===== src/rtl/rr_mux_pkg.sv =====
// Shared constants and helpers for the round-robin N:1 registered mux.
package rr_mux_pkg;

    localparam int ARB_RR   = 0;
    localparam int ARB_PRIO = 1;

    // Channel index width, never narrower than one bit.
    function automatic int clog2_min1(input int n);
        return (n <= 2) ? 1 : $clog2(n);
    endfunction

endpackage


===== src/rtl/rr_arbiter.sv =====
// Round-robin / fixed-priority arbiter producing a one-hot grant and its index.
module rr_arbiter
    import rr_mux_pkg::*;
#(
    parameter int N_CH     = 4,
    parameter int ARB_MODE = ARB_RR,
    parameter int CH_W     = clog2_min1(N_CH)
) (
    input  logic            clk,
    input  logic            rst_n,
    input  logic [N_CH-1:0] req,
    input  logic            advance,
    output logic [N_CH-1:0] gnt,
    output logic [CH_W-1:0] gnt_idx
);

    logic [CH_W-1:0] ptr_q, ptr_d;
    logic [CH_W-1:0] start;

    always_comb begin : arb_search
        int  idx;
        logic found;
        idx     = 0;
        found   = 1'b0;
        gnt     = '0;
        gnt_idx = '0;
        start   = (ARB_MODE == ARB_PRIO) ? '0 : ptr_q;
        // Scan upward from the start index, wrapping past the top channel.
        for (int off = 0; off < N_CH; off++) begin
            idx = int'(start) + off;
            if (idx >= N_CH) idx = idx - N_CH;
            if (!found && req[idx]) begin
                found        = 1'b1;
                gnt[idx]     = 1'b1;
                gnt_idx      = CH_W'(idx);
            end
        end
    end

    always_comb begin
        ptr_d = ptr_q;
        if (ARB_MODE == ARB_RR && advance) begin
            ptr_d = (gnt_idx == CH_W'(N_CH - 1)) ? '0 : gnt_idx + CH_W'(1);
        end
    end

    always_ff @(posedge clk) begin
        if (!rst_n) ptr_q <= '0;
        else        ptr_q <= ptr_d;
    end

endmodule


===== src/rtl/rr_mux_nx1.sv =====
// N:1 channel mux with internal arbitration and a single registered output slot.
module rr_mux_nx1
    import rr_mux_pkg::*;
#(
    parameter int N_CH     = 4,
    parameter int WIDTH    = 8,
    parameter int ARB_MODE = ARB_RR,
    parameter int CH_W     = clog2_min1(N_CH)
) (
    input  logic                  clk,
    input  logic                  rst_n,
    input  logic [N_CH-1:0]       in_valid,
    input  logic [N_CH*WIDTH-1:0] in_data,
    output logic [N_CH-1:0]       in_ready,
    output logic                  out_valid,
    output logic [WIDTH-1:0]      out_data,
    output logic [CH_W-1:0]       out_ch,
    input  logic                  out_ready
);

    logic             out_valid_q, out_valid_d;
    logic [WIDTH-1:0] out_data_q,  out_data_d;
    logic [CH_W-1:0]  out_ch_q,    out_ch_d;

    logic             slot_free;
    logic             xfer;
    logic [N_CH-1:0]  req;
    logic [N_CH-1:0]  gnt;
    logic [CH_W-1:0]  gnt_idx;
    logic [WIDTH-1:0] sel_data;

    assign slot_free = !out_valid_q || out_ready;
    assign req       = in_valid & {N_CH{slot_free}};
    assign in_ready  = rst_n ? gnt : '0;
    assign xfer      = |in_ready;

    rr_arbiter #(
        .N_CH     (N_CH),
        .ARB_MODE (ARB_MODE),
        .CH_W     (CH_W)
    ) u_arb (
        .clk     (clk),
        .rst_n   (rst_n),
        .req     (req),
        .advance (xfer),
        .gnt     (gnt),
        .gnt_idx (gnt_idx)
    );

    always_comb begin
        sel_data = '0;
        for (int i = 0; i < N_CH; i++) begin
            if (gnt[i]) sel_data = in_data[i*WIDTH +: WIDTH];
        end
    end

    // A new winner reloads the slot even while it drains, so there is no bubble.
    always_comb begin
        out_valid_d = out_valid_q;
        out_data_d  = out_data_q;
        out_ch_d    = out_ch_q;
        if (xfer) begin
            out_valid_d = 1'b1;
            out_data_d  = sel_data;
            out_ch_d    = gnt_idx;
        end else if (out_ready) begin
            out_valid_d = 1'b0;
        end
    end

    always_ff @(posedge clk) begin
        if (!rst_n) begin
            out_valid_q <= 1'b0;
            out_data_q  <= '0;
            out_ch_q    <= '0;
        end else begin
            out_valid_q <= out_valid_d;
            out_data_q  <= out_data_d;
            out_ch_q    <= out_ch_d;
        end
    end

    assign out_valid = out_valid_q;
    assign out_data  = out_data_q;
    assign out_ch    = out_ch_q;

endmodule

===== config.mk =====
export PLATFORM = asap7
export DESIGN_NAME = rr_mux_nx1
export DESIGN_NICKNAME = d
export VERILOG_FILES = /design/src/rtl/rr_mux_pkg.sv /design/src/rtl/rr_arbiter.sv /design/src/rtl/rr_mux_nx1.sv
export SDC_FILE = /design/constraint.sdc
export NUM_CORES = 1
export LEC_CHECK = 0
export BUFFER_PORTS_ARGS = -buffer_cell BUFx2_ASAP7_75t_R
export CAP_MARGIN = 20
export CELL_PAD_IN_SITES_DETAIL_PLACEMENT = 0
export CELL_PAD_IN_SITES_GLOBAL_PLACEMENT = 1
export CORE_MARGIN = 1.2
export CORE_UTILIZATION = 38
export CORNER = TC
export CTS_CLUSTER_SIZE = 14
export DETAILED_ROUTE_END_ITERATION = 16
export MAX_ROUTING_LAYER = M5
export PLACE_DENSITY = 0.84
export SETUP_SLACK_MARGIN = 15.0
export SYNTH_ARGS = -nofsm -noshare
export SYNTH_HDL_FRONTEND = slang
export SYNTH_SLANG_ARGS = --single-unit

===== constraint.sdc =====
# times in ps, capacitances in fF
create_clock -name clk -period 1200 [get_ports clk]
set_input_delay 360 -clock clk [delete_from_list [all_inputs] [get_ports clk]]
set_output_delay 360 -clock clk [all_outputs]
set_load 0.5 [all_outputs]

# --- Word-level counts from Yosys, hierarchy flattened ---
# Cells that the tools add are included.
totals:
  elab_cells: 86
  out_inout_bits: 15
  regBits: 13
op_classes:
  n_addsub: 8
  n_reduce_logical: 14
  n_mux: 43
  bitwise_logic: 4
  order_cmp: 12
  n_eq_ne: 1
op_table:
  columns: ["cell", "count"]
  rows:
  - ["32-bit by 1-bit greater-or-equal comparator with 1-bit output (second input constant)", 4]
  - ["32-bit by 4-bit < comparator with 1-bit output (second input constant)", 4]
  - ["32-bit two-way mux", 4]
  - ["32-bit by 4-bit greater-or-equal comparator with 1-bit output (second input constant)", 3]
  - ["32-bit by 4-bit subtractor with 32-bit output (second input constant)", 3]
  - ["8-bit two-way mux", 4]
  - ["4-bit two-way mux", 5]
  - ["1-bit two-way mux", 17]
  - ["4-bit OR", 3]
  - ["2-bit two-way mux", 5]
  - ["1-bit binary-select mux with 2-bit select", 4]
  - ["1-bit demux with 2-bit select", 4]
  - ["1-bit logical AND", 7]
  - ["2-bit by 2-bit adder with 3-bit output (second input constant)", 2]
  - ["4-bit AND", 1]
  - ["1-bit logical NOT", 4]
  - ["4-bit OR reduction", 1]
  - ["2-bit by 3-bit subtractor with 4-bit output (second input constant)", 1]
  - ["2-bit by 1-bit adder with 3-bit output (second input constant)", 1]
  - ["2-bit by 3-bit greater-or-equal comparator with 1-bit output (second input constant)", 1]
  - ["2-bit by 1-bit adder with 2-bit output (second input constant)", 1]
  - ["2-bit == test (second input constant)", 1]
  - ["2-bit nonzero test", 1]
  - ["1-bit logical OR", 1]

# --- Longest topological paths before layout ---
# Gate-level depths: netlist (run 1).
depth:
  depth_word: 20
  depth_mapped: 10

# --- By module ---
# Synthesis (run 1) repeated with hierarchy kept, for this count alone.
unflattened:
  cells_unflattened: 149
  hier_area_um2: 16.009
by_module_without_submodules:
  columns: ["mod", "area_per_inst_um2", "n_inst", "cells_each", "seq_area_each_um2"]
  rows:
  - ["rr_mux_nx1", 12.131, 1, 114, 3.208]
  - ["rr_arbiter", 3.878, 1, 35, 0.583]

# --- Worst setup path after synthesis (run 1) ---
# Ideal clock, no wire load.
synth_path:
  path_kind: "input -> output"
  from: "input out_ready"
  to: "output in_ready[1]"
  cell_stages: 7
  n_path_buf: 2
  slack_ps: 303.6
  arrival_time_ps: 536.4
  path_cell_list: "OR2x2 BUFx6f AND3x1 AO33x2 AO21x1 BUFx2 AND2x2"
synth_between:
  elab_chain_len: 16
  elab_cells_between_ends: 31
synth_lines:
  columns: ["item", "line_no", "rtl"]
  rows:
  - ["start, declared", "rr_mux_nx1.sv:18", "input logic out_ready"]
  - ["1-bit logical OR *", "rr_mux_nx1.sv:32", "assign slot_free = !out_valid_q || out_ready;"]
  - ["4-bit AND *", "rr_mux_nx1.sv:33", "assign req = in_valid & {N_CH{slot_free}};"]
  - ["1-bit binary-select mux with 2-bit select", "rr_arbiter.sv:32", "if (!found && req[idx]) begin"]
  - ["1-bit two-way mux (implied by the code) (2 in series)", "rr_arbiter.sv:32", null]
  - ["1-bit two-way mux", "rr_arbiter.sv:32", null]
  - ["1-bit logical NOT", "rr_arbiter.sv:32", null]
  - ["1-bit logical AND", "rr_arbiter.sv:32", null]
  - ["1-bit two-way mux", "rr_arbiter.sv:32", null]
  - ["1-bit logical NOT", "rr_arbiter.sv:32", null]
  - ["1-bit logical AND", "rr_arbiter.sv:32", null]
  - ["1-bit two-way mux", "rr_arbiter.sv:32", null]
  - ["1-bit logical NOT", "rr_arbiter.sv:32", null]
  - ["1-bit logical AND", "rr_arbiter.sv:32", null]
  - ["4-bit two-way mux *", "rr_arbiter.sv:32", null]
  - ["4-bit two-way mux *", "rr_mux_nx1.sv:34", "assign in_ready = rst_n ? gnt : '0;"]
  - ["end, declared", "rr_mux_nx1.sv:14", "output logic [N_CH-1:0] in_ready,"]
# Mark *: on every way between the ends. The rest lies on a longest branch, timed or not. The select of a mux whose other input is x is not followed.

# --- Final worst setup path (run 1) ---
layout_path:
  from: "input in_valid[0]"
  to: "output in_ready[1]"
layout_between:
  elab_chain_len: 15
  elab_cells_between_ends: 30
layout_lines:
  columns: ["item", "line_no", "rtl"]
  rows:
  - ["start, declared", "rr_mux_nx1.sv:12", "input logic [N_CH-1:0] in_valid,"]
  - ["4-bit AND *", "rr_mux_nx1.sv:33", null]
  - ["1-bit binary-select mux with 2-bit select", "rr_arbiter.sv:32", null]
  - ["1-bit two-way mux (implied by the code) (2 in series)", "rr_arbiter.sv:32", null]
  - ["1-bit two-way mux", "rr_arbiter.sv:32", null]
  - ["1-bit logical NOT", "rr_arbiter.sv:32", null]
  - ["1-bit logical AND", "rr_arbiter.sv:32", null]
  - ["1-bit two-way mux", "rr_arbiter.sv:32", null]
  - ["1-bit logical NOT", "rr_arbiter.sv:32", null]
  - ["1-bit logical AND", "rr_arbiter.sv:32", null]
  - ["1-bit two-way mux", "rr_arbiter.sv:32", null]
  - ["1-bit logical NOT", "rr_arbiter.sv:32", null]
  - ["1-bit logical AND", "rr_arbiter.sv:32", null]
  - ["4-bit two-way mux *", "rr_arbiter.sv:32", null]
  - ["4-bit two-way mux *", "rr_mux_nx1.sv:34", null]
# Marked as above.

==> results.rst, run 1 <==
.. list-table::
   :header-rows: 1

   * - Metric
     - Value
   * - Aggregate global routing overflow
     - 0
   * - Maximum fanout encountered on the critical timing path
     - 12
   * - Share of post-route cells with drive strength above 1
     - 52.51%
   * - Leakage power total
     - 15.46 nW
   * - Latest clock arrival within the worst-skew pair
     - 42 ps
   * - Nets in the synthesized netlist
     - 168
   * - Library cells used by synthesis
     - 27
   * - Ranking of synthesized cells by instance count
     - 18 x INVx1_ASAP7_75t_R, 13 x DFFHQNx1_ASAP7_75t_R, 12 x AO21x1_ASAP7_75t_R, 12 x NAND2x1_ASAP7_75t_R, 11 x OA211x2_ASAP7_75t_R
   * - Slew Limit Fails
     - 0
   * - Clock buffers created by TritonCTS
     - 3
   * - Wire length of the first global-routing pass
     - 637 um
   * - Deepest level of the CTS H-tree
     - 1
   * - Filler cell count
     - 219
   * - Antenna-violating nets left
     - 0
   * - Sequential fraction of the synthesis area
     - 25.17%
   * - Power Density
     - 3395 mW/mm^2
   * - Site Rows
     - 22
   * - Total core area
     - 36.89 um^2
   * - Clock root cell
     - BUFx2_ASAP7_75t_R
   * - Io pins
     - 54
   * - Setup repair after global routing missed its margin
     - no
   * - Placement-stage cell area
     - 19.48 um^2
   * - R2R Path Start
     - u_arb.ptr_q[0]$_SDFFE_PN0P_
   * - M2 capacity usage during global routing
     - 15.20%
   * - Share of flip-flops with an asynchronous set or reset after synthesis
     - 0%
   * - Largest area contributor in the synthesized netlist
     - DFFHQNx1_ASAP7_75t_R
   * - Worst Hold Class
     - flop to flop
   * - Net total in the final layout
     - 219
   * - Cell-by-cell listing of the critical path
     - BUFx2 > NAND2x1 > OAI21x1 > AND3x1 > AO33x2 > AO21x1 > AND2x2 > BUFx2
   * - Post-DR wirelength/cell
     - 1.771 um
   * - DR vias/cell
     - 6.632
   * - Actual slew at the worst max-slew pin
     - 163.0 ps
   * - Library cell appearing most often on the critical path
     - BUFx2_ASAP7_75t_R
   * - Reg2Reg Setup Slack
     - 733 ps
   * - Wire length on M3
     - 167 um
   * - DR DRC count
     - 0
   * - CTS clock-pin slew for the worst setup and hold paths
     - 26 ps
   * - Synthesis-to-layout area growth
     - 31.27%
   * - Mean post-synth cell area
     - 0.1168 um^2
   * - Post-CTS resize count
     - 0
   * - Width of the die
     - 8.695 um
   * - Netlist area before placement
     - 15.06 um^2
   * - Most Used Layer, Global Route
     - M2
   * - Slowest cell on the critical path
     - AO21x1_ASAP7_75t_R
   * - Setup Fix Bufs, Post-CTS
     - 0
   * - Post-detailed-placement half-perimeter wirelength
     - 323.1 um
   * - Y dimension of the die
     - 8.695 um
   * - Post-Syn Instances
     - 129
   * - Footprint of the multi-input gates
     - 9.637 um^2
   * - Maximum clock rate
     - 1052 MHz
   * - Origin of the worst setup path
     - in_valid[0]
   * - Synth Flop Type
     - DFFHQNx1_ASAP7_75t_R
   * - Max incr delay on CP
     - 47 ps
   * - Run status
     - completed
   * - Length of the first detailed-routing pass in iterations
     - 4
   * - Overall Power
     - 0.06712 mW
   * - Cell count along the critical path
     - 8
   * - Maximum number of buffers from clock root to sink
     - 2
   * - GRT M4 Usage
     - 1.663%
   * - Post-Layout Inst Area
     - 19.77 um^2
   * - Endpoint required time on the critical path
     - 840 ps
   * - Maximum ir drop on the vdd rail
     - 0.8162 mV
   * - Total number of vias
     - 1479
   * - Count leader, synth
     - INVx1_ASAP7_75t_R
   * - # hold bufs at CTS
     - 0
   * - Endpoint of the most critical register-to-register path
     - u_arb.ptr_q[0]$_SDFFE_PN0P_
   * - Number of diodes added for antenna fixing
     - 0
   * - Final RePlAce weighted congestion
     - 0.5871
   * - Critical path launch point type
     - input pin
   * - M4 routed WL
     - 41 um
   * - Kind of capture point of the worst setup path
     - output port
   * - Total of warnings raised by yosys
     - 1
   * - Number of maximum-capacitance violations
     - 0
   * - M3 Track Usage GR
     - 11.01%
   * - R2R depth
     - 8
   * - Worst-case clock skew
     - 2.805 ps
   * - Violation count after the first detailed-routing iteration
     - 57
   * - Number of clock sinks seen by CTS
     - 13
   * - Critical path class
     - input pin to output port
   * - Final-report setup violation count
     - 0
   * - Yosys top cell area share
     - 25.17%
   * - Fin. Hold Viols
     - 0
   * - Sequential cell area
     - 3.791 um^2
   * - Period utilization
     - 79.23%
   * - Global-route usage over all layers
     - 8.371%
   * - Area contributors post-synth
     - DFFHQNx1_ASAP7_75t_R 25%, OA211x2_ASAP7_75t_R 8.5%, AO222x2_ASAP7_75t_R 8.1%, AO21x1_ASAP7_75t_R 7.0%, NAND2x1_ASAP7_75t_R 7.0%
   * - CP Capture Point
     - in_ready[1]
   * - Total die area
     - 75.60 um^2
   * - Number of flip-flops and latches in the synthesized netlist
     - 13
   * - Family with the most delay on the worst path
     - compound AO/OA/AOI/OAI gates
   * - Final routed wirelength across all metal layers
     - 395 um
   * - Vias in the first global route
     - 1372
   * - Clock tree from TritonCTS
     - built
   * - CP Buf/Inv Count
     - 2
   * - CP Data Arrival Time
     - 591 ps
   * - Setup TNS after final layout
     - 0 ps
   * - Port-buffer cells
     - 53
   * - Pin count of the biggest net entering global routing
     - 20
   * - Relative slew slack
     - 49.06%
   * - Effective utilization at floorplan
     - 40.83%
   * - Routed length on M2
     - 152 um
   * - Clock period minus final worst setup slack
     - 950.8 ps
-- report_power, final --
| group | total (mW) | switching (mW) | internal, mW | leakage [nW] |
|---|---|---|---|---|
| Sequential | 0.0208 | 0.00295 | 0.0179 | 2.93 |
| Clock | 0.00771 | 0.00432 | 0.00339 | 0.273 |
| Combinational | 0.0386 | 0.0179 | 0.0206 | 12.3 |
| Total | 0.0671 | 0.0252 | 0.0419 | 15.5 |
-- flip-flops by register name, indices dropped and copies added, names as in the netlist --
signal and count:
out_data 8, out_ch 2, u_arb.ptr_q 2, out_valid 1
-- layout by cell type, fill, tap and decap left out, types with 3 or more instances in the layout --
cell type	instances
DFFHQNx1_ASAP7_75t_R	13
NOR2x1_ASAP7_75t_R	3
AND2x2_ASAP7_75t_R	7
AO222x2_ASAP7_75t_R	7
OAI21x1_ASAP7_75t_R	4
AO21x1_ASAP7_75t_R	12
BUFx2_ASAP7_75t_R	57
AND3x1_ASAP7_75t_R	4
OA21x2_ASAP7_75t_R	4
OA211x2_ASAP7_75t_R	11
NAND2x1_ASAP7_75t_R	12
OR3x1_ASAP7_75t_R	5
AO221x1_ASAP7_75t_R	5
INVx1_ASAP7_75t_R	18
-- cells by family after synthesis --
kind of cell	synth area share (%)
AOI/OAI and AO/OA	39.98
buffers and inverters	10.84
and+or+nand+nor	24.01
DFF	25.17
-- area by class of cell --
| class | count | share of cell area [%] |
|---|---|---|
| tap | 44 | 6.490 |
| sequential | 13 | 19.17 |
| clock buffer | 4 | 1.475 |
| multi-input combinational | 89 | 48.75 |
| timing repair buffer | 53 | 19.54 |
| inverter | 20 | 4.572 |
-- per-layer routing --
layer  part of all wire [%]  vias to the layer above
M1                        -                      578
M2                       38                      732
M3                       42                      117
M4                       10                       52
M5                      8.6                        0
M6                        0                        0
M7                        0                        -
-- worst reg2reg max path, stage delays in order (launching register included) --
cell	delay [ps]
DFFHQNx1_ASAP7_75t_R	100
NAND2x1_ASAP7_75t_R	50
OAI21x1_ASAP7_75t_R	26
AND3x1_ASAP7_75t_R	25
AO33x2_ASAP7_75t_R	40
AO21x1_ASAP7_75t_R	47
OAI21x1_ASAP7_75t_R	93
OR2x2_ASAP7_75t_R	51
OA211x2_ASAP7_75t_R	28
-- per-stage QoR --
stage               utilization [%]  hold WS (ps)  cells  setup slack [ps]
floorplan                         -         67.21    129             303.6
global placement              52.81         69.47    219             253.6
detailed placement            52.81         69.84    219             251.0
CTS                           53.60         69.90    223             250.4
global route                  53.60         75.71    223             239.1
finish                        53.60         69.49    223             249.2
-- worst min-delay path by stage --
stage,end,slack [ps],depth (start not counted),startpoint
after floorplan,out_ch[0]$_SDFFE_PN0P_,67,3,out_ch[0]$_SDFFE_PN0P_
after global placement,out_ch[0]$_SDFFE_PN0P_,69,3,out_ch[0]$_SDFFE_PN0P_
after detailed placement,out_ch[0]$_SDFFE_PN0P_,70,3,out_ch[0]$_SDFFE_PN0P_
after CTS,out_ch[0]$_SDFFE_PN0P_,70,3,out_ch[0]$_SDFFE_PN0P_
after global routing,out_ch[0]$_SDFFE_PN0P_,76,3,out_ch[0]$_SDFFE_PN0P_
final,out_ch[0]$_SDFFE_PN0P_,69,3,out_ch[0]$_SDFFE_PN0P_
Note: power is estimated with default switching activity, not from simulation.
==> inputs of run 2 (changes only) <==
--- a/config.mk
+++ b/config.mk
@@ -5,17 +5,18 @@
 export SDC_FILE = /design/constraint.sdc
 export NUM_CORES = 1
 export LEC_CHECK = 0
+export ABC_AREA = 1
 export BUFFER_PORTS_ARGS = -buffer_cell BUFx2_ASAP7_75t_R
 export CAP_MARGIN = 20
 export CELL_PAD_IN_SITES_DETAIL_PLACEMENT = 0
 export CELL_PAD_IN_SITES_GLOBAL_PLACEMENT = 1
 export CORE_MARGIN = 1.2
-export CORE_UTILIZATION = 38
+export CORE_UTILIZATION = 35
 export CORNER = TC
 export CTS_CLUSTER_SIZE = 14
 export DETAILED_ROUTE_END_ITERATION = 16
 export MAX_ROUTING_LAYER = M5
-export PLACE_DENSITY = 0.84
+export PLACE_DENSITY = 0.76
 export SETUP_SLACK_MARGIN = 15.0
 export SYNTH_ARGS = -nofsm -noshare
 export SYNTH_HDL_FRONTEND = slang
==> constraint.sdc (replaced) <==
# times in ps, capacitances in fF
create_clock -name clk -period 830 [get_ports clk]
set_input_delay 249 -clock clk [delete_from_list [all_inputs] [get_ports clk]]
set_output_delay 249 -clock clk [all_outputs]
set_load 0.5 [all_outputs]
==> results.rst, run 2 <==
.. list-table::
   :header-rows: 1

   * - Metric
     - Value
   * - Total of warnings raised by yosys
     - 1 (unchanged)
   * - Largest area contributor in the synthesized netlist
     - OAI21x1_ASAP7_75t_R (was DFFHQNx1_ASAP7_75t_R)
   * - Length of the first detailed-routing pass in iterations
     - 1 (was 4)
   * - Mean post-synth cell area
     - 0.1161 um^2 (was 0.1168 um^2)
   * - Worst Hold Depth
     - 3 (unchanged)
   * - Share of post-route cells with drive strength above 1
     - 34.76% (was 52.51%)
   * - Hold WS
     - 67.13 ps (was 69.49 ps)
   * - Min-Delay Startpoint
     - out_data[4]$_SDFFE_PN0P_ (was out_ch[0]$_SDFFE_PN0P_)
   * - Violation count after the first detailed-routing iteration
     - 0 (was 57)
   * - CTS clock-pin slew for the worst setup and hold paths
     - 25 ps (was 26 ps)
   * - Endpoint required time on the critical path
     - 581 ps (was 840 ps)
   * - Setup repair after global routing missed its margin
     - no (unchanged)
   * - Flip-flop count of the largest register after layout
     - 8 (unchanged)
   * - Width of the die
     - 10.17 um (was 8.695 um)
   * - Post-CTS resize count
     - 0 (unchanged)
   * - Power Density
     - 8992 mW/mm^2 (was 3395 mW/mm^2)
   * - Library cells used by synthesis
     - 23 (was 27)
   * - DR vias/cell
     - 5.896 (was 6.632)
   * - Fin. Hold Viols
     - 0 (unchanged)
   * - Endpoint of the most critical register-to-register path
     - out_data[2]$_SDFFE_PN0P_ (was u_arb.ptr_q[0]$_SDFFE_PN0P_)
   * - Latest clock arrival within the worst-skew pair
     - 43 ps (was 42 ps)
   * - Post-Layout Inst Area
     - 26.00 um^2 (was 19.77 um^2)
   * - Max incr delay on CP
     - 27 ps (was 47 ps)
   * - Post-DR wirelength/cell
     - 1.564 um (was 1.771 um)
   * - Worst-case clock skew
     - 3.679 ps (was 2.805 ps)
   * - Y dimension of the die
     - 10.17 um (was 8.695 um)
   * - Kind of capture point of the worst setup path
     - output port (unchanged)
   * - Slew Limit Fails
     - 0 (unchanged)
   * - Synthesis-to-layout area growth
     - 23.05% (was 31.27%)
   * - Total core area
     - 58.38 um^2 (was 36.89 um^2)
   * - Total number of vias
     - 1704 (was 1479)
   * - Maximum clock rate
     - 1319 MHz
   * - Wire length of the first global-routing pass
     - 711 um (was 637 um)
   * - Hold endpoint
     - out_data[4]$_SDFFE_PN0P_ (was out_ch[0]$_SDFFE_PN0P_)
   * - Number of maximum-capacitance violations
     - 0 (unchanged)
   * - Yosys top cell area share
     - 22.08% (was 25.17%)
   * - # hold bufs at CTS
     - 0 (unchanged)
   * - Effective utilization at floorplan
     - 36.19% (was 40.83%)
   * - Share of flip-flops with an asynchronous set or reset after synthesis
     - 0% (unchanged)
   * - Site Rows
     - 28 (was 22)
   * - Synth Flop Type
     - DFFHQNx1_ASAP7_75t_R (unchanged)
   * - Vias in the first global route
     - 1585 (was 1372)
   * - Highest-count cells in the layout ignoring fill and taps
     - 57 x BUFx2_ASAP7_75t_R, 40 x OAI21x1_ASAP7_75t_R, 27 x INVx1_ASAP7_75t_R, 17 x AND3x1_ASAP7_75t_R, 16 x AOI21x1_ASAP7_75t_R (was 57 x BUFx2_ASAP7_75t_R, 18 x INVx1_ASAP7_75t_R, 13 x DFFHQNx1_ASAP7_75t_R, 12 x NAND2x1_ASAP7_75t_R, 12 x AO21x1_ASAP7_75t_R)
   * - Post-Syn Instances
     - 182 (was 129)
   * - Setup Fix Bufs, Post-CTS
     - 0 (unchanged)
   * - Run status
     - completed (unchanged)
   * - Critical path launch point type
     - input pin (unchanged)
   * - Post-detailed-placement half-perimeter wirelength
     - 363.2 um (was 323.1 um)
   * - Area contributors post-synth
     - OAI21x1_ASAP7_75t_R 22%, DFFHQNx1_ASAP7_75t_R 18%, AOI21x1_ASAP7_75t_R 8.8%, AND3x1_ASAP7_75t_R 7.0%, NOR3x1_ASAP7_75t_R 6.8% (was DFFHQNx1_ASAP7_75t_R 25%, OA211x2_ASAP7_75t_R 8.5%, AO222x2_ASAP7_75t_R 8.1%, AO21x1_ASAP7_75t_R 7.0%, NAND2x1_ASAP7_75t_R 7.0%)
   * - Clock root cell
     - BUFx2_ASAP7_75t_R (unchanged)
   * - Sequential fraction of the synthesis area
     - 17.94% (was 25.17%)
   * - Reg2Reg Setup Slack
     - 339 ps (was 733 ps)
   * - R2R depth
     - 14 (was 8)
   * - Actual slew at the worst max-slew pin
     - 135.8 ps (was 163.0 ps)
   * - CP Data Arrival Time
     - 509 ps (was 591 ps)
   * - Number of diodes added for antenna fixing
     - 0 (unchanged)
   * - R2R Path Start
     - u_arb.ptr_q[0]$_SDFFE_PN0P_ (unchanged)
   * - Maximum number of buffers from clock root to sink
     - 2 (unchanged)
   * - Final RePlAce weighted congestion
     - 0.6073 (was 0.5871)
   * - Cell-by-cell listing of the critical path
     - BUFx2 > OAI21x1 > AOI21x1 > NAND2x1 > NAND2x2 > NOR2x2 > NAND2x2 > INVx2 > NAND2x2 > NAND2x2 > NAND2x1 > NOR2x1 > BUFx2 (was BUFx2 > NAND2x1 > OAI21x1 > AND3x1 > AO33x2 > AO21x1 > AND2x2 > BUFx2)
   * - Total die area
     - 103.4 um^2 (was 75.60 um^2)
   * - Library cell appearing most often on the critical path
     - NAND2x2_ASAP7_75t_R (was BUFx2_ASAP7_75t_R)
   * - Ranking of synthesized cells by instance count
     - 40 x OAI21x1_ASAP7_75t_R, 27 x INVx1_ASAP7_75t_R, 17 x AND3x1_ASAP7_75t_R, 16 x AOI21x1_ASAP7_75t_R, 15 x NOR2x1_ASAP7_75t_R (was 18 x INVx1_ASAP7_75t_R, 13 x DFFHQNx1_ASAP7_75t_R, 12 x AO21x1_ASAP7_75t_R, 12 x NAND2x1_ASAP7_75t_R, 11 x OA211x2_ASAP7_75t_R)
   * - Clock tree from TritonCTS
     - built (unchanged)
   * - Most common cell after layout, fill and taps aside
     - BUFx2_ASAP7_75t_R (unchanged)
   * - Port-buffer cells
     - 53 (unchanged)
   * - Number of flip-flops and latches in the synthesized netlist
     - 13 (unchanged)
   * - Filler cell count
     - 316 (was 219)
   * - Final-report setup violation count
     - 0 (unchanged)
   * - Pin count of the biggest net entering global routing
     - 24 (was 20)
   * - Maximum fanout encountered on the critical timing path
     - 5 (was 12)
   * - Io pins
     - 54 (unchanged)
   * - Setup TNS after final layout
     - 0 ps (unchanged)
   * - Clock buffers created by TritonCTS
     - 3 (unchanged)
   * - Net total in the final layout
     - 273 (was 219)
   * - Clock period minus final worst setup slack
     - 758.4 ps
   * - Relative slew slack
     - 57.58% (was 49.06%)
   * - Slowest cell on the critical path
     - NAND2x2_ASAP7_75t_R (was AO21x1_ASAP7_75t_R)
   * - Worst Hold Class
     - flop to flop (unchanged)
   * - Critical path class
     - input pin to output port (unchanged)
   * - Global-route usage over all layers
     - 7.038% (was 8.371%)
   * - Deepest level of the CTS H-tree
     - 1 (unchanged)
   * - Maximum ir drop on the vdd rail
     - 1.521 mV (was 0.8162 mV)
   * - Netlist area before placement
     - 21.13 um^2 (was 15.06 um^2)
   * - Number of clock sinks seen by CTS
     - 13 (unchanged)
   * - DR DRC count
     - 0 (unchanged)
   * - Aggregate global routing overflow
     - 0 (unchanged)
   * - Period utilization
     - 91.38%
   * - Nets in the synthesized netlist
     - 221 (was 168)
   * - Placement-stage cell area
     - 25.70 um^2 (was 19.48 um^2)
   * - Antenna-violating nets left
     - 0 (unchanged)
   * - Final routed wirelength across all metal layers
     - 452 um (was 395 um)
   * - Leakage power total
     - 19.42 nW (was 15.46 nW)
   * - Count leader, synth
     - OAI21x1_ASAP7_75t_R (was INVx1_ASAP7_75t_R)
## run 2: cell types whose count changed in the layout (fill, tap and decap cells not counted), moves of 5 or more
cell                 previous run  this run
OAI21x1_ASAP7_75t_R             4        40
OA211x2_ASAP7_75t_R            11         0
AO222x2_ASAP7_75t_R             7         0
AO221x1_ASAP7_75t_R             5         0
NOR2x1_ASAP7_75t_R              3        15
AO21x1_ASAP7_75t_R             12         0
NOR3x1_ASAP7_75t_R              0         9
AOI21x1_ASAP7_75t_R             2        16
BUFx3_ASAP7_75t_R               0         5
AND3x1_ASAP7_75t_R              4        17
NAND2x2_ASAP7_75t_R             1         8
INVx1_ASAP7_75t_R              18        27
OR3x1_ASAP7_75t_R               5         0
## run 2: layout make-up
class / count / area, um^2 / share of cell area, %
well taps: 56 / 1.633 / 6.282
inverters: 30 / 1.385 / 5.328
clock buffers: 4 / 0.2916 / 1.122
repair buffers: 58 / 4.301 / 16.55
multi-input cells: 128 / 14.59 / 56.14
flip-flops and latches: 13 / 3.791 / 14.58
## run 2: worst max-delay path by stage
stage,from,to,slack (ps),depth (start not counted)
after floorplan,out_ready,in_ready[2],72,13
after global placement,out_ready,in_ready[3],73,13
after detailed placement,out_ready,in_ready[3],71,13
after CTS,out_ready,in_ready[3],71,13
after global routing,out_ready,in_ready[2],59,13
final,out_ready,in_ready[3],72,13
## run 2: per-layer routing
metal | vias to the layer above | GRT usage [%] | routed length (um)
M1 | 696 | - | -
M2 | 880 | 12.58 | 184
M3 | 92 | 9.846 | 200
M4 | 36 | 0.8413 | 35
M5 | 0 | 3.206 | 32
M6 | 0 | - | 0
M7 | - | - | 0
## run 2: kinds of logic after synthesis
kind of cell              count (synthesis)  share of synthesized area [%]
and+or+nand+nor                          69                          36.09
AOI/OAI and AO/OA                        58                          32.23
buffers and inverters                    41                          12.97
DFF                                      13                          17.94
xor gates and xnor gates                  1                         0.7591
## run 2: critical path, delay by kind of cell
family / cells / cell delay (ps)
AO/OA/AOI/OAI: 2 / 45
buffers and inverters: 3 / 56
AND/OR/NAND/NOR: 8 / 157
## run 2: per-stage QoR
| stage | setup WS [ps] | util (%) | instances | total power, mW |
|---|---|---|---|---|
| after floorplan | 71.90 | - | 182 | 0.2033 |
| after global placement | 73.30 | 44.03 | 285 | 0.2248 |
| after detailed placement | 70.80 | 44.03 | 285 | 0.2247 |
| after CTS | 70.84 | 44.53 | 289 | 0.2358 |
| after global routing | 58.51 | 44.53 | 289 | 0.2462 |
| final | 71.57 | 44.53 | 289 | 0.2338 |
## run 2: power by group
group | internal, mW | switching (mW) | total, mW | leakage [nW]
sequential | 0.0322 | 0.00632 | 0.0385 | 2.94
clock | 0.00490 | 0.00664 | 0.0115 | 0.273
combinational | 0.0667 | 0.117 | 0.184 | 16.2
==> inputs of run 3 (changes only) <==
--- a/config.mk
+++ b/config.mk
@@ -15,8 +15,9 @@
 export CORNER = TC
 export CTS_CLUSTER_SIZE = 14
 export DETAILED_ROUTE_END_ITERATION = 16
+export GPL_ROUTABILITY_DRIVEN = 0
 export MAX_ROUTING_LAYER = M5
-export PLACE_DENSITY = 0.76
+export PLACE_DENSITY = 0.82
 export SETUP_SLACK_MARGIN = 15.0
 export SYNTH_ARGS = -nofsm -noshare
 export SYNTH_HDL_FRONTEND = slang
==> results.rst, run 3 (synthesis results as in run 2) <==
.. list-table::
   :header-rows: 1

   * - Metric
     - Value
   * - Run status
     - completed (unchanged)
   * - Origin of the worst setup path
     - out_ready (unchanged)
   * - Setup Fix Bufs, Post-CTS
     - 0 (unchanged)
   * - Clock root cell
     - BUFx2_ASAP7_75t_R (unchanged)
   * - Maximum ir drop on the vdd rail
     - 1.673 mV (was 1.521 mV)
   * - Highest-count cells in the layout ignoring fill and taps
     - 57 x BUFx2_ASAP7_75t_R, 40 x OAI21x1_ASAP7_75t_R, 27 x INVx1_ASAP7_75t_R, 17 x AND3x1_ASAP7_75t_R, 16 x AOI21x1_ASAP7_75t_R (unchanged)
   * - Global-route usage over all layers
     - 7.272% (was 7.038%)
   * - Final-report setup violation count
     - 0 (unchanged)
   * - Relative slew slack
     - 58.99% (was 57.58%)
   * - Endpoint required time on the critical path
     - 581 ps (about the same)
   * - Width of the die
     - 10.17 um (unchanged)
   * - Effective utilization at floorplan
     - 36.19% (unchanged)
   * - Leakage power total
     - 19.30 nW (was 19.42 nW)
   * - Wire length of the first global-routing pass
     - 731 um (was 711 um)
   * - R2R Path Start
     - u_arb.ptr_q[0]$_SDFFE_PN0P_ (unchanged)
   * - Filler cell count
     - 301 (was 316)
   * - Maximum clock rate
     - 1293 MHz (was 1319 MHz)
   * - Length of the first detailed-routing pass in iterations
     - 2 (was 1)
   * - Post-CTS resize count
     - 0 (unchanged)
   * - Hold WS
     - 67.44 ps (was 67.13 ps)
   * - Site Rows
     - 28 (unchanged)
   * - Io pins
     - 54 (unchanged)
   * - # hold bufs at CTS
     - 0 (unchanged)
   * - Post-detailed-placement half-perimeter wirelength
     - 377.3 um (was 363.2 um)
   * - Flip-flop count of the largest register after layout
     - 8 (unchanged)
   * - Setup repair after global routing missed its margin
     - no (unchanged)
   * - Post-DR wirelength/cell
     - 1.514 um (was 1.564 um)
   * - Net total in the final layout
     - 272 (was 273)
   * - Clock tree from TritonCTS
     - built (unchanged)
   * - Worst Hold Class
     - flop to flop (unchanged)
   * - Total number of vias
     - 1598 (was 1704)
   * - Antenna-violating nets left
     - 0 (unchanged)
   * - Violation count after the first detailed-routing iteration
     - 30 (was 0)
   * - Fin. Hold Viols
     - 0 (unchanged)
   * - Deepest level of the CTS H-tree
     - 1 (unchanged)
   * - CTS clock-pin slew for the worst setup and hold paths
     - 23 ps (was 25 ps)
   * - Number of maximum-capacitance violations
     - 0 (unchanged)
   * - Period utilization
     - 93.19% (was 91.38%)
   * - Latest clock arrival within the worst-skew pair
     - 42 ps (was 43 ps)
   * - Total die area
     - 103.4 um^2 (unchanged)
   * - Clock buffers created by TritonCTS
     - 3 (unchanged)
   * - Setup TNS after final layout
     - 0 ps (unchanged)
   * - Vias in the first global route
     - 1640 (was 1585)
   * - Share of post-route cells with drive strength above 1
     - 34.48% (was 34.76%)
   * - Synthesis-to-layout area growth
     - 22.64% (was 23.05%)
   * - Y dimension of the die
     - 10.17 um (unchanged)
   * - Port-buffer cells
     - 53 (unchanged)
   * - Critical path launch point type
     - input pin (unchanged)
   * - Actual slew at the worst max-slew pin
     - 131.2 ps (was 135.8 ps)
   * - Power Density
     - 8925 mW/mm^2 (was 8992 mW/mm^2)
   * - Maximum fanout encountered on the critical timing path
     - 10 (was 5)
   * - Number of clock sinks seen by CTS
     - 13 (unchanged)
   * - DR vias/cell
     - 5.549 (was 5.896)
   * - Most common cell after layout, fill and taps aside
     - BUFx2_ASAP7_75t_R (unchanged)
   * - DR DRC count
     - 0 (unchanged)
   * - Aggregate global routing overflow
     - 0 (unchanged)
   * - Worst-case clock skew
     - 3.006 ps (was 3.679 ps)
   * - Number of diodes added for antenna fixing
     - 0 (unchanged)
   * - Maximum number of buffers from clock root to sink
     - 2 (unchanged)
   * - Clock period minus final worst setup slack
     - 773.5 ps (was 758.4 ps)
   * - CP Data Arrival Time
     - 525 ps (was 509 ps)
   * - Min-Delay Startpoint
     - out_data[4]$_SDFFE_PN0P_ (unchanged)
   * - Slew Limit Fails
     - 0 (unchanged)
   * - Final routed wirelength across all metal layers
     - 436 um (was 452 um)
   * - Kind of capture point of the worst setup path
     - output port (unchanged)
   * - Critical path class
     - input pin to output port (unchanged)
   * - Total core area
     - 58.38 um^2 (unchanged)
   * - Pin count of the biggest net entering global routing
     - 24 (unchanged)
## run 3: layer usage
layer  vias up  routed length, um  GRT usage [%]
M5           0                 16          1.374
M2         802                173          12.09
M3          84                186          9.846
M4          19                 60          4.167
M1         693                  -              -
M7           -                  0              -
M6           0                  0              -
## run 3: area by class of cell
| class | instances | area, um^2 | share of cell area, % |
|---|---|---|---|
| Clock buffer | 4 | 0.2916 | 1.125 |
| Timing Repair Buffer | 57 | 4.214 | 16.26 |
| Multi-Input combinational cell | 128 | 14.59 | 56.33 |
| Inverter | 30 | 1.385 | 5.346 |
| Tap cell | 56 | 1.633 | 6.303 |
| Sequential cell | 13 | 3.791 | 14.63 |
## run 3: worst paths after layout
path                                   end  slack (ps)  depth (start not counted)
setup / recovery               in_ready[1]          56                         11
hold / removal    out_data[4]$_SDFFE_PN0P_          67                          3
hold reg to reg   out_data[4]$_SDFFE_PN0P_          67                          3
setup reg to reg  out_data[5]$_SDFFE_PN0P_         341                         14
## run 3: per-stage QoR
step                      total power [mW]  worst slack, ps  utilization [%]  area, um^2  std cells
after floorplan                     0.2033            71.90                -       21.13        182
after global placement              0.2230            60.01            43.88       25.62        284
after detailed placement            0.2232            56.68            43.88       25.62        284
after CTS                           0.2340            56.47            44.38       25.91        288
after global routing                0.2440            42.60            44.38       25.91        288
final                               0.2312            56.49            44.38       25.91        288
## run 3: report_power, final
part           switching [mW]  internal, mW
clock network         0.00602       0.00489
registers             0.00636        0.0322
logic                   0.116        0.0654
total                   0.129         0.103
## run 3: worst max-delay path, cell delays in order
cell	delay, ps
BUFx2_ASAP7_75t_R	24
OAI21x1_ASAP7_75t_R	25
NOR2x1_ASAP7_75t_R	24
OAI21x1_ASAP7_75t_R	32
NAND2x2_ASAP7_75t_R	22
NOR3x1_ASAP7_75t_R	28
NAND2x1_ASAP7_75t_R	19
NAND2x2_ASAP7_75t_R	33
OAI21x1_ASAP7_75t_R	29
INVx1_ASAP7_75t_R	16
BUFx2_ASAP7_75t_R	20
